`src/rtl/change_pkg.sv`:
```
// change_pkg: coin and FSM state types, coin values in nickels, coin value helper
package change_pkg;
  typedef enum logic [1:0] {NONE = 2'd0, NICKEL = 2'd1, DIME = 2'd2, QUARTER = 2'd3} coin_e;
  typedef enum logic [2:0] {IDLE, CHECK, SELECT, DISPENSE, DONE} state_e;
  localparam logic [2:0] NICKEL_VAL  = 3'd1;
  localparam logic [2:0] DIME_VAL    = 3'd2;
  localparam logic [2:0] QUARTER_VAL = 3'd5;
  function automatic logic [2:0] coin_value(coin_e c);
    return c == QUARTER ? QUARTER_VAL : c == DIME ? DIME_VAL : c == NICKEL ? NICKEL_VAL : 3'd0;
  endfunction
endpackage

```
`src/rtl/coin_select.sv`:
```
// coin_select: combinational greedy coin picker (largest coin that fits and is in stock)
//   i_remaining        change still owed, in nickels
//   i_inv_q/_d/_n      current inventory per coin type
//   o_pick             coin_e to dispense next, NONE if nothing fits
module coin_select import change_pkg::*; #(
  parameter int AMT_W = 8,
  parameter int CNT_W = 4
) (
  input  logic [AMT_W-1:0] i_remaining,
  input  logic [CNT_W-1:0] i_inv_q,
  input  logic [CNT_W-1:0] i_inv_d,
  input  logic [CNT_W-1:0] i_inv_n,
  output logic [1:0]       o_pick
);
  always_comb
    o_pick = (i_remaining >= AMT_W'(QUARTER_VAL) && i_inv_q != '0) ? QUARTER :
             (i_remaining >= AMT_W'(DIME_VAL)    && i_inv_d != '0) ? DIME    :
             (i_remaining >= AMT_W'(NICKEL_VAL)  && i_inv_n != '0) ? NICKEL  : NONE;
endmodule

```
`src/rtl/change_dispenser.sv`:
```
// change_dispenser: sequential greedy change dispenser with its own restockable coin inventory
//   req_*      purchase handshake (cost/paid in nickels), ready only in IDLE
//   restock_*  add coins of one type, any state, saturating
//   coin_*     one coin per handshake towards the ejector
//   done_*     one-cycle status pulse at the end of each transaction
//   inv_*      current inventory
//   Optional macro CHANGE_DISPENSER_STATS_EN adds stat_txn / stat_shortchange counters.
module change_dispenser import change_pkg::*; #(
  parameter int AMT_W     = 8,
  parameter int CNT_W     = 4,
  parameter int MAX_COINS = 8,
  localparam int CW       = $clog2(MAX_COINS + 1)
) (
  input  logic             clk,
  input  logic             rst_n,
  input  logic             req_valid,
  output logic             req_ready,
  input  logic [AMT_W-1:0] req_cost,
  input  logic [AMT_W-1:0] req_paid,
  input  logic             restock_valid,
  input  logic [1:0]       restock_type,
  input  logic [CNT_W-1:0] restock_count,
  output logic             coin_valid,
  output logic [1:0]       coin_type,
  input  logic             coin_ready,
  output logic             done_valid,
  output logic             done_exact,
  output logic             done_short,
  output logic [AMT_W-1:0] done_remaining,
  output logic [CW-1:0]    done_coins,
  output logic [CNT_W-1:0] inv_q,
  output logic [CNT_W-1:0] inv_d,
  output logic [CNT_W-1:0] inv_n
`ifdef CHANGE_DISPENSER_STATS_EN
  ,
  output logic [15:0]      stat_txn,
  output logic [15:0]      stat_shortchange
`endif
);
  state_e           r_state, w_next;
  coin_e            r_coin;
  logic [AMT_W-1:0] r_cost, r_paid, r_rem;
  logic [CW-1:0]    r_count;
  logic             r_exact, r_short;
  logic [CNT_W-1:0] r_q, r_d, r_n;
  logic [1:0]       w_pick;
  logic             w_take;
  logic [CNT_W-1:0] w_add_q, w_add_d, w_add_n;

  // old >= dec always holds (a coin is only offered when in stock), so the sum never underflows
  function automatic logic [CNT_W-1:0] inv_upd(logic [CNT_W-1:0] old, logic dec, logic [CNT_W-1:0] add);
    logic [CNT_W:0] s;
    s = {1'b0, old} + {1'b0, add} - {{CNT_W{1'b0}}, dec};
    return s[CNT_W] ? '1 : s[CNT_W-1:0];
  endfunction

  coin_select #(.AMT_W(AMT_W), .CNT_W(CNT_W)) u_sel (
    .i_remaining(r_rem),
    .i_inv_q    (r_q),
    .i_inv_d    (r_d),
    .i_inv_n    (r_n),
    .o_pick     (w_pick)
  );

  assign w_take  = r_state == DISPENSE && coin_ready;
  assign w_add_q = (restock_valid && restock_type == QUARTER) ? restock_count : '0;
  assign w_add_d = (restock_valid && restock_type == DIME)    ? restock_count : '0;
  assign w_add_n = (restock_valid && restock_type == NICKEL)  ? restock_count : '0;

  always_ff @(posedge clk or negedge rst_n)
    if (!rst_n) r_state <= IDLE;
    else        r_state <= w_next;

  always_comb begin
    w_next = r_state;
    case (r_state)
      IDLE:     if (req_valid) w_next = CHECK;
      CHECK:    w_next = r_paid > r_cost ? SELECT : DONE;
      SELECT:   w_next = (w_pick == NONE || r_count == CW'(MAX_COINS)) ? DONE : DISPENSE;
      DISPENSE: if (coin_ready) w_next = SELECT;
      default:  w_next = IDLE;
    endcase
  end

  always_ff @(posedge clk or negedge rst_n)
    if (!rst_n) begin
      r_coin  <= NONE;
      r_cost  <= '0;
      r_paid  <= '0;
      r_rem   <= '0;
      r_count <= '0;
      r_exact <= 1'b0;
      r_short <= 1'b0;
      r_q     <= '0;
      r_d     <= '0;
      r_n     <= '0;
    end else begin
      r_q <= inv_upd(r_q, w_take && r_coin == QUARTER, w_add_q);
      r_d <= inv_upd(r_d, w_take && r_coin == DIME, w_add_d);
      r_n <= inv_upd(r_n, w_take && r_coin == NICKEL, w_add_n);
      if (r_state == IDLE && req_valid) begin
        r_cost  <= req_cost;
        r_paid  <= req_paid;
        r_rem   <= '0;
        r_count <= '0;
        r_exact <= 1'b0;
        r_short <= 1'b0;
      end
      if (r_state == CHECK) begin
        r_exact <= r_paid == r_cost;
        r_short <= r_paid < r_cost;
        if (r_paid > r_cost) r_rem <= r_paid - r_cost;
      end
      if (r_state == SELECT && w_next == DISPENSE) r_coin <= coin_e'(w_pick);
      if (w_take) begin
        r_rem   <= r_rem - AMT_W'(coin_value(r_coin));
        r_count <= r_count + CW'(1);
      end
    end

  assign req_ready      = r_state == IDLE;
  assign coin_valid     = r_state == DISPENSE;
  assign coin_type      = coin_valid ? r_coin : NONE;
  assign done_valid     = r_state == DONE;
  assign done_exact     = done_valid && r_exact;
  assign done_short     = done_valid && r_short;
  assign done_remaining = done_valid ? r_rem : '0;
  assign done_coins     = done_valid ? r_count : '0;
  assign inv_q          = r_q;
  assign inv_d          = r_d;
  assign inv_n          = r_n;

`ifdef CHANGE_DISPENSER_STATS_EN
  logic [15:0] r_txn, r_sc;
  always_ff @(posedge clk or negedge rst_n)
    if (!rst_n) begin
      r_txn <= '0;
      r_sc  <= '0;
    end else if (done_valid) begin
      r_txn <= r_txn + 16'd1;
      if (r_rem != '0) r_sc <= r_sc + 16'd1;
    end
  assign stat_txn         = r_txn;
  assign stat_shortchange = r_sc;
`endif
endmodule

```
`config.mk`:
```
export PLATFORM = ihp-sg13g2
export DESIGN_NAME = change_dispenser
export DESIGN_NICKNAME = d
export VERILOG_FILES = /design/src/rtl/change_pkg.sv /design/src/rtl/coin_select.sv /design/src/rtl/change_dispenser.sv
export SDC_FILE = /design/constraint.sdc
export NUM_CORES = 1
export LEC_CHECK = 0
export BUFFER_PORTS_ARGS = -buffer_cell sg13g2_buf_2
export CORE_ASPECT_RATIO = 1.4
export CORE_UTILIZATION = 40
export CTS_BUF_LIST = sg13g2_buf_4 sg13g2_buf_8
export CTS_CLUSTER_DIAMETER = 60
export DETAILED_ROUTE_END_ITERATION = 8
export SLEW_MARGIN = 20
export SYNTH_ARGS = -nofsm -noshare
export SYNTH_HDL_FRONTEND = slang
export SYNTH_SLANG_ARGS = --single-unit
export TNS_END_PERCENT = 30
```
`constraint.sdc`:
```
create_clock -name clk -period 4.3 [get_ports clk]
set_input_delay 0.86 -clock clk [delete_from_list [all_inputs] [get_ports clk]]
set_output_delay 0.86 -clock clk [all_outputs]
set_load 0.05 [all_outputs]
```
Yosys cells after proc, flatten, opt, wreduce, memory -nomap -nowiden --
Index checks and enable logic that the tools add are counted.
Cells by class: reduce and logical (&&, ||, !) cells 22, multiplexer cells 29, equality and inequality tests 13, add/sub/neg operators 9, order comparisons 5
Operator list (number):
- two-way mux 8 bit | 5
- two-way mux 4 bit | 9
- adder 4 x 4 -> 5 bit | 3
- two-way mux 3 bit | 5
- subtractor 5 x 1 -> 5 bit | 3
- logical AND 1 bit | 14
- case mux 3 bit (4 select lines) | 1
- nonzero test 4 bit | 3
- == test 3 x 2 -> 1 bit, second input constant | 3
- == test 2 bit, second input constant | 4
- == test 8 bit | 1
- greater-or-equal comparator 8 x 1 -> 1 bit, second input constant | 1
- greater-or-equal comparator 8 x 2 -> 1 bit, second input constant | 1
- greater-or-equal comparator 8 x 3 -> 1 bit, second input constant | 1
- > comparator 8 bit | 1
- less-than comparator 8 bit | 1
- two-way mux 2 bit | 4
- subtractor 8 x 3 -> 8 bit | 1
- subtractor 8 bit | 1
- two-way mux 1 bit | 5
- adder 4 x 1 -> 4 bit, second input constant | 1
- == test 2 x 1 -> 1 bit, second input constant | 2
- == test 4 bit, second input constant | 1
- nonzero test 2 bit | 2
- other kinds (5) | 5
Word-level totals: input port bits 27, register bits after elaboration 47, logic and storage cells 89, output and inout bits 31

Depth between registers and ports, before layout --
Gate-level depths: netlist of the first run.
word-level depth 11, gate-level depth with buffers 12, mapped depth without buffers 7

Hierarchy --
Synthesis of the first run repeated with hierarchy kept, for this count alone.
Unflattened totals: cell total of the unflattened synthesis 548, area, all modules 7436.7 µm²
Modules (own cells, without submodules):
- change_dispenser | seq. area each 2302.5 µm², instances 1, cells an instance 532, area an instance 7248.1 µm²
- coin_select | seq. area each 0.0 µm², instances 1, cells an instance 16, area an instance 188.7 µm²

Worst setup path before layout of the first run --
OpenSTA, ideal clock, no wires.
path kind input-to-reg, start input restock_type[1], end register r_q[3] (netlist: inv_q[3]), required time 4.161 ns, buffers on the path 1, slack 2.307 ns, arrival time 1.854 ns, library setup time 0.139 ns, cell stages on the path 8, cell sequence buf_2 > nand4_1 > xnor2_1 > a21oi_1 > and2_1 > nor3_1 > xor2_1 > a221oi_1
Between the ends: longest elaborated chain between the ends 6
Ends and longest elaborated chain:
- start, declared | line change_dispenser.sv:21 | input logic [1:0] restock_type,
- == test 2 bit | line change_dispenser.sv:66 | assign w_add_q = (restock_valid && restock_type == QUARTER) ? restock_count : '0;
- logical AND 1 bit | line change_dispenser.sv:66
- two-way mux 4 bit | line change_dispenser.sv:66
- adder 4 x 4 -> 5 bit | line change_dispenser.sv:53 | s = {1'b0, old} + {1'b0, add} - {{CNT_W{1'b0}}, dec};
- subtractor 5 x 1 -> 5 bit | line change_dispenser.sv:53
- two-way mux 4 bit | line change_dispenser.sv:54 | return s[CNT_W] ? '1 : s[CNT_W-1:0];
- end signal, assigned | line change_dispenser.sv:98 | r_q <= inv_upd(r_q, w_take && r_coin == QUARTER, w_add_q);
- end, declared | line change_dispenser.sv:45 | logic [CNT_W-1:0] r_q, r_d, r_n;
No other way between the ends. A chain may end at the register's enable or synchronous reset.

Worst setup path after layout of the first run --
start register r_state[2], end output done_coins[0]
Between the ends: longest elaborated chain between the ends 2
Ends and longest elaborated chain:
- start, declared | line change_dispenser.sv:40 | state_e r_state, w_next;
- start signal, assigned | line change_dispenser.sv:72 | else r_state <= w_next;
- == test 3 bit | line change_dispenser.sv:124 | assign done_valid = r_state == DONE;
- two-way mux 4 bit | line change_dispenser.sv:128 | assign done_coins = done_valid ? r_count : '0;
- end, declared | line change_dispenser.sv:30 | output logic [CW-1:0] done_coins,
No other way between the ends.

==> metrics.txt, run 1 <==
crit path max-delay cell type=nor3_1; clock-pin slew on the worst setup and hold paths=0.03 ns; die area=0.0281 mm^2; vias in the first global route=3480; CTS Buf Count=9; Slew Viols, Final=0; I/O pins=58; Post-CTS Setup Inserts=0; critical path arrival=1.45 ns; Layout Skew=0.00537 ns; Critical Path Start Type=flip-flop; Worst-Skew Late Latency=0.17 ns; worst hold path type=reg -> reg; outcome=completed; clk root buf=buf_8; Final HPWL DP=11800 um; Filler Cells Inserted=1110; DR iter-0 viols=249; Num Clock Sinks=47; CTS tree=done; worst r2r path cells=9; Power, Total=0.00235 W; kind of critical path=reg -> out; Post-Syn Area=0.00699 mm^2; setup TNS=0 ns; grt total ovfl=0; num rows=41; worst vdd ir=3.54 mV; drt wl/cell=25.3 um; Post-CTS Resized=0; stages on the worst setup path=5; Pleak=639 nW; wire length on Metal3=5230 um; core outline area=0.0173 mm^2; Largest stage delay, worst path=0.48 ns; Max-Cap Viols=0; WL Metal2=8650 um; clk buf depth=2; ANT nets after route=0; Tapcells=0; max-fanout violation count=0; diode count=0; largest net degree at the start of global routing=9; Seq/Total Area, Yosys=33.0%; worst setup slack after layout=1.99 ns; Post-CTS Hold Buffers=0; power per standard cell area=313 mW/mm^2; first-pass detailed-route iteration total=4; Slew headroom=76.6%; hold path cells=2; Buffers on Ports=57; crit path capture type=output port; Final Wtd Congestion=0.490; via count=3717; # DRC=0; Die H=191 um; initial antenna violation count=0; FF+latch count, synth=47; most frequent cells in the layout=buf_2 (57), o21ai_1 (50), dfrbpq_1 (47); required time worst endpoint=3.44 ns; Worst-Margin Slew=0.588 ns; Top delay family on crit path=simple AND/OR/NAND/NOR gates; Syn Inst Count=520; Syn Nets=547; syn_area_per_cell=13.4 um^2; crit path time final=2.31 ns; vias per cell=6.51; Routed Metal4 length=567 um; wire length of the first global-routing pass=22800 um; Syn. warnings=1; Crit Path Max Fanout=8; Max H-tree Level=3; Bufs and invs on worst path=3; DIE WIDTH=147 um; fmax=0.434 GHz; share of layout cells above drive strength 1=12.8%; DP Worst Slack=1.96 ns; Critical Path, Cell by Cell=inv_1 > nor3_1 > buf_1 > and2_1 > buf_2; unrepaired setup endpoints after global routing=no; routed wire length=14400 um; Hold Fails Final Rpt=0; Final period util=53.6%; gr usage total=7.06%; leading cell type in the layout, fill and taps excluded=buf_2; final net count=599; Final Setup Violations=0; initial core utilization=40.5%; Syn-to-layout area delta=7.27%; Distinct cells, synth=33
-- area by class of cell --
| class | instances | area (um^2) | area share [%] |
|---|---|---|---|
| sequential | 47 | 2300 | 30.7 |
| clock inverter | 1 | 5.44 | 0.0726 |
| multi-input combinational | 396 | 4080 | 54.4 |
| timing repair buffer | 85 | 720 | 9.61 |
| inverter | 33 | 180 | 2.40 |
| clock buffer | 9 | 212 | 2.83 |
-- worst register-to-register path: stages (launching register included) --
cell and delay (ns):
dfrbpq_1 0.25, and2_2 0.16, buf_1 0.14, nand3_1 0.13, buf_1 0.18, or4_1 0.26
o21ai_1 0.11, o21ai_1 0.06, a221oi_1 0.24, o21ai_1 0.08
-- metrics by stage --
stage	hold WS (ns)	area (um^2)	util, %	instances
6_report	0.297	7500	43.4	571
5_1_grt	0.316	7500	43.4	571
4_1_cts	0.297	7500	43.4	571
3_5_place_dp	0.287	7280	42.2	561
3_3_place_gp	0.280	7280	42.2	561
2_1_floorplan	0.266	6990	-	520
-- cell usage after synthesis, drive strengths merged --
cell	instances	area [um^2]
nand2	40	290
or4	2	29.0
or3	4	50.8
nor2b	13	132
and2	32	294
nand3	30	272
and4	3	43.5
a221oi	11	160
o21ai	50	454
buf	44	430
a21o	10	127
nor2	38	276
a21oi	32	290
or2	5	45.4
xor2	6	87.1
a22oi	12	130
inv	33	180
and3	3	38.1
xnor2	27	392
nand3b	6	76.2
nand4	10	109
nor4	8	98.0
dfrbpq	47	2300
mux2	21	381
nor3	19	172
nand2b	14	127
-- final timing paths --
check | start | end | slack (ns)
max in group asynchronous | rst_n | r_cost[6]$_DFFE_PN0P_ | 2.83
max reg2reg | r_state[0]$_DFF_PN0_ | inv_d[2]$_DFF_PN0_ | 2.57
min reg2reg | r_exact$_DFFE_PN0P_ | r_exact$_DFFE_PN0P_ | 0.30
min | r_exact$_DFFE_PN0P_ | r_exact$_DFFE_PN0P_ | 0.30
min in group asynchronous | rst_n | r_rem[1]$_DFF_PN0_ | 0.90
max | r_state[2]$_DFF_PN0_ | done_coins[0] | 1.99
-- power by group --
group,switching [W],internal (W),total [W]
logic,0.000642,0.000464,0.00111
registers,0.000148,0.000833,0.000980
clock network,0.000106,0.000154,0.000261
total,0.000896,0.00145,0.00235
-- logic make-up after synthesis --
group	synth area share [%]
XOR/XNOR	6.86
flip-flops	33.0
buffers and inverters	8.73
multiplexers	5.45
AND/OR/NAND/NOR	29.4
AO/OA/AOI/OAI	16.6
-- sequential cells by signal, indices dropped and copies added, names as in the netlist, 2 cells and up --
register and count:
inv_d 4, inv_n 4, inv_q 4, r_coin 2, r_cost 8, r_count 4, r_paid 8, r_rem 8
r_state 3
-- routing by layer --
metal	vias up	share of wire (%)	global-route usage, %
Metal1	1919	-	-
Metal2	1694	60	21.1
Metal3	104	36	8.76
Metal4	0	3.9	0
Metal5	-	0	0
Note: power is estimated with default switching activity, not from simulation.
==> run 2, diff against run 1 <==
==> constraint.sdc (replaced) <==
create_clock -name clk -period 2.1 [get_ports clk]
set_input_delay 0.42 -clock clk [delete_from_list [all_inputs] [get_ports clk]]
set_output_delay 0.42 -clock clk [all_outputs]
set_load 0.05 [all_outputs]
==> metrics.txt, run 2 (same netlist as run 1, synthesis figures left out) <==
Top delay family on crit path=simple AND/OR/NAND/NOR gates; worst setup slack after layout=0.352 ns (-1.64 ns); Slew Viols, Final=0 (unchanged); clock-pin slew on the worst setup and hold paths=0.03 ns (about the same); Max-Cap Viols=0 (unchanged); Post-CTS Resized=0 (unchanged); Pint=0.00298 W (+100%); Final Setup Violations=0 (unchanged); Worst-Skew Late Latency=0.17 ns (about the same); Reg power frac=41.3% (-0.5 points); routed wire length=14500 um (+0.36%); outcome=completed; required time worst endpoint=2.13 ns (-1.31 ns); initial core utilization=40.5% (unchanged); crit path time final=1.75 ns; Final HPWL DP=11900 um (+0.69%); Pleak=636 nW (-0.45%); diode count=0 (unchanged); largest net degree at the start of global routing=9 (unchanged); Final Wtd Congestion=0.481 (-2.0%); Largest stage delay, worst path=0.35 ns (-0.13 ns); kind of critical path=in -> reg; Bufs and invs on worst path=1 (-2); Worst-Margin Slew=0.446 ns (-0.142 ns); wire length of the first global-routing pass=23200 um (+2.0%); ANT nets after route=0 (unchanged); CTS tree=done; via count=3737 (+0.54%); Die H=191 um (unchanged); unrepaired setup endpoints after global routing=no; fmax=0.572 GHz; die area=0.0281 mm^2 (unchanged); vias per cell=6.52 (+0.19%); worst hold path type=reg -> reg; # DRC=0 (unchanged); DIE WIDTH=147 um (unchanged); Buffers on Ports=57 (unchanged); crit path capture type=flip-flop; Critical Path, Cell by Cell=buf_2 > nand4_1 > nand4_1 > a221oi_1 > nor3_1 > xor2_1 > a221oi_1; Slew headroom=82.2% (+5.6 points); core outline area=0.0173 mm^2 (unchanged); largest registers=r_cost (8), r_paid (8), r_rem (8); clk root buf=buf_8; worst vdd ir=9.48 mV (+170%); leading cell type in the layout, fill and taps excluded=buf_2; DP Worst Slack=0.177 ns (-1.78 ns); Final Non-Filler Cells=573 (+0.35%); max-fanout violation count=0 (unchanged); Post-CTS Setup Inserts=0 (unchanged); Layout Skew=0.00371 ns (-0.00166 ns); Comb pwr share=47.6% (+0.5 points); DR iter-0 viols=238 (-4.4%); power per standard cell area=643 mW/mm^2 (+110%); critical path arrival=1.78 ns (+0.33 ns); Post-CTS Hold Buffers=0 (unchanged); Num Clock Sinks=47 (unchanged); I/O pins=58 (unchanged); num rows=41 (unchanged); Psw=0.00185 W (+110%); Critical Path Start Type=primary input; Hold Fails Final Rpt=0 (unchanged); Max H-tree Level=3 (unchanged); most frequent cells in the layout=buf_2 (58), o21ai_1 (50), dfrbpq_1 (47); Crit Path Max Fanout=8 (unchanged); Core Util, Final=43.5% (+0.095 points); Syn-to-layout area delta=7.50%; crit path max-delay cell type=nand4_1; sw frac=38.4% (+0.23 points); grt total ovfl=0 (unchanged); share of layout cells above drive strength 1=12.9% (+0.13 points); Tapcells=0 (unchanged); Final period util=83.2%; final net count=601 (+0.33%); first-pass detailed-route iteration total=4 (unchanged); setup TNS=0 ns (unchanged); Inst Count DP=563 (+0.36%); clk buf depth=2 (unchanged); CTS Buf Count=9 (unchanged); gr usage total=7.10% (+0.039 points); vias in the first global route=3605 (+3.6%); drt wl/cell=25.3 um (about the same); initial antenna violation count=0 (unchanged); clock share of power=11.1% (about the same)
==> run 2: cell types whose count changed in the layout (fill, tap and decap cells not counted) <==
cell	before	now
buf_2	57	58
buf_1	28	29
==> run 2: power by group through the flow <==
stage,clock (W),combinational (W),sequential [W]
after floorplan,0,0.00183,0.00199
after global placement,0,0.00224,0.00199
after detailed placement,0,0.00229,0.00200
after CTS,0.000552,0.00230,0.00199
after global routing,0.000590,0.00255,0.00204
final,0.000538,0.00230,0.00199
==> run 2: per-stage QoR <==
stage / power, W / hold slack [ns] / cell area [um^2]
after floorplan: 0.00382 / 0.266 / 6990
after global placement: 0.00424 / 0.279 / 7290
after detailed placement: 0.00429 / 0.285 / 7290
after CTS: 0.00485 / 0.293 / 7510
after global routing: 0.00518 / 0.313 / 7510
final: 0.00483 / 0.292 / 7510
==> run 2: final cells by class <==
class	instances	area, um^2
clock buffer	9	212
fill	1115	9750
inverter	33	180
timing repair buffer	87	737
clock inverter	1	5.44
sequential	47	2300
multi-input combinational	396	4080
==> run 2: final timing paths <==
check / to / cells past startpoint / slack [ns] / start
min in group asynchronous: r_count[2]$_DFFE_PN0P_ / 1 / 0.48 / rst_n
hold reg to reg: r_short$_DFFE_PN0P_ / 2 / 0.29 / r_short$_DFFE_PN0P_
setup reg to reg: r_rem[1]$_DFF_PN0_ / 7 / 0.43 / r_cost[0]$_DFFE_PN0P_
setup / recovery: inv_q[3]$_DFF_PN0_ / 7 / 0.35 / restock_count[0]
hold / removal: r_short$_DFFE_PN0P_ / 2 / 0.29 / r_short$_DFFE_PN0P_
max in group asynchronous: r_short$_DFFE_PN0P_ / 3 / 1.09 / rst_n
==> run 2: layer usage <==
metal | global-route usage [%] | vias to the layer above | wire (um)
Metal1 | - | 1921 | -
Metal2 | 20.7 | 1698 | 8530
Metal3 | 9.03 | 118 | 5280
Metal4 | 0.198 | 0 | 690
Metal5 | 0 | - | 0
==> run 2: tightest hold or removal path, delay by kind of cell (launching register included) <==
family	cells	cell delay [ns]
DFF	1	0.18
and+or+nand+nor	1	0.04
AOI/OAI and AO/OA	1	0.04
==> run 3, diff against run 2 <==
==> constraint.sdc (replaced) <==
create_clock -name clk -period 1.5 [get_ports clk]
set_input_delay 0.3 -clock clk [delete_from_list [all_inputs] [get_ports clk]]
set_output_delay 0.3 -clock clk [all_outputs]
set_load 0.05 [all_outputs]
==> metrics.txt, run 3 (same netlist as run 1, synthesis figures left out) <==
kind of critical path=reg -> reg; Post-CTS Hold Buffers=0 (unchanged); share of layout cells above drive strength 1=14.4% (+1.5 points); Slew headroom=88.7% (+6.5 points); clock-pin slew on the worst setup and hold paths=0.03 ns (about the same); CTS tree=done; Hold WS=0.300 ns (+0.00850 ns); Worst R2R Setup Slack=0.02 ns (-0.41 ns); die area=0.0281 mm^2 (unchanged); ANT nets after route=0 (unchanged); Max H-tree Level=3 (unchanged); core outline area=0.0173 mm^2 (unchanged); routed wire length=15200 um (+4.6%); Routed Metal4 length=637 um (-7.7%); largest registers=r_cost (8), r_paid (8), r_rem (8); Final Wtd Congestion=0.485 (+0.87%); leading cell type in the layout, fill and taps excluded=buf_1; Num Clock Sinks=47 (unchanged); unrepaired setup endpoints after global routing=yes; # DRC=0 (unchanged); Hold Fails Final Rpt=0 (unchanged); Max-Cap Viols=0 (unchanged); final net count=666 (+11%); crit path time final=1.48 ns; max-fanout violation count=0 (unchanged); I/O pins=58 (unchanged); start point of the critical path=r_state[1]$_DFF_PN0_; crit path capture type=flip-flop; vias per cell=6.33 (-3.0%); vias in the first global route=3770 (+4.6%); Worst-Skew Late Latency=0.17 ns (about the same); wire length of the first global-routing pass=24100 um (+3.8%); via count=4037 (+8.0%); wire length on Metal3=5720 um (+8.4%); Worst-Margin Slew=0.283 ns (-0.163 ns); DIE WIDTH=147 um (unchanged); WL Metal2=8800 um (+3.2%); critical path arrival=1.53 ns (-0.25 ns); worst hold path type=reg -> reg; largest net degree at the start of global routing=9 (unchanged); fmax=0.677 GHz; diode count=0 (unchanged); Final Setup Violations=0 (unchanged); DR iter-0 viols=277 (+16%); Hold Startpoint=r_short$_DFFE_PN0P_; Buffers on Ports=57 (unchanged); initial antenna violation count=0 (unchanged); most frequent cells in the layout=buf_1 (81), buf_2 (65), o21ai_1 (50); Die H=191 um (unchanged); clk root buf=buf_8; Critical Path Start Type=flip-flop; outcome=completed; CTS Buf Count=9 (unchanged); clk buf depth=2 (unchanged); initial core utilization=40.5% (unchanged); first-pass detailed-route iteration total=4 (unchanged); power per standard cell area=870 mW/mm^2 (+35%); drt wl/cell=23.8 um (-6.1%); num rows=41 (unchanged); grt total ovfl=0 (unchanged); Tapcells=0 (unchanged); worst setup slack after layout=0.0240 ns (-0.328 ns); Pleak=608 nW (-4.4%); reg-to-reg startpoint=r_state[1]$_DFF_PN0_; Crit Path Max Fanout=8 (unchanged); Syn-to-layout area delta=15.5%; required time worst endpoint=1.55 ns (-0.58 ns); Slew Viols, Final=0 (unchanged); DP Worst Slack=-0.132 ns (-0.308 ns); Final period util=98.4%; gr usage total=7.35% (+0.25 points); Final HPWL DP=12400 um (+3.7%); Filler Cells Inserted=1090 (-2.2%); Layout Skew=0.00299 ns (-0.000714 ns); worst vdd ir=7.61 mV (-20%)
run 3: final timing paths:
check / depth (start not counted) / endpoint
max reg2reg: 9 / inv_d[1]$_DFF_PN0_
min reg2reg: 2 / r_short$_DFFE_PN0P_
min: 2 / r_short$_DFFE_PN0P_
max in group asynchronous: 3 / r_cost[6]$_DFFE_PN0P_
max: 9 / inv_d[1]$_DFF_PN0_
min in group asynchronous: 1 / inv_q[2]$_DFF_PN0_
run 3: critical path, cell delays in order (launching register included):
cell and delay [ns]:
dfrbpq_1 0.18, nor2b_2 0.21, nand3_1 0.18, buf_1 0.11, or4_1 0.20, o21ai_1 0.11
o21ai_1 0.06, a221oi_1 0.14, buf_2 0.12, nand2_1 0.05
run 3: area by class of cell:
| cell class | instances | area [um^2] | area share (%) |
|---|---|---|---|
| clock inverter | 1 | 5.44 | 0.0675 |
| timing repair buffer | 152 | 1270 | 15.8 |
| sequential | 47 | 2300 | 28.6 |
| clock buffer | 9 | 212 | 2.63 |
| multi-input combinational | 396 | 4090 | 50.7 |
| inverter | 33 | 180 | 2.23 |
run 3: per-stage QoR:
step           total power [W]  cells  instance area, um^2  utilization [%]  setup TNS (ns)
2_1_floorplan          0.00535    520                 6990                -               0
3_3_place_gp           0.00613    621                 7760             45.0          -0.173
3_5_place_dp           0.00621    621                 7760             45.0          -0.548
4_1_cts                0.00701    631                 7980             46.2               0
5_1_grt                0.00753    638                 8070             46.7          -0.159
6_report               0.00702    638                 8070             46.7               0
run 3: per-layer routing:
metal	GRT usage, %	part of all wire [%]	up-vias
Metal4	0	4.2	2
Metal5	0	0.040	-
Metal1	-	-	2060
Metal3	9.51	38	134
Metal2	21.4	58	1841
run 3: power by group:
part / total [W] / switching (W) / internal [W]
Combinational: 0.00353 / 0.00203 / 0.00150
Sequential: 0.00273 / 0.000342 / 0.00239
Clock: 0.000759 / 0.000315 / 0.000443
Total: 0.00702 / 0.00269 / 0.00433
run 3: timing repair:
action,CTS,global route
setup buffers,0,7
resized for setup,0,10
setup endpoints to repair,0,23
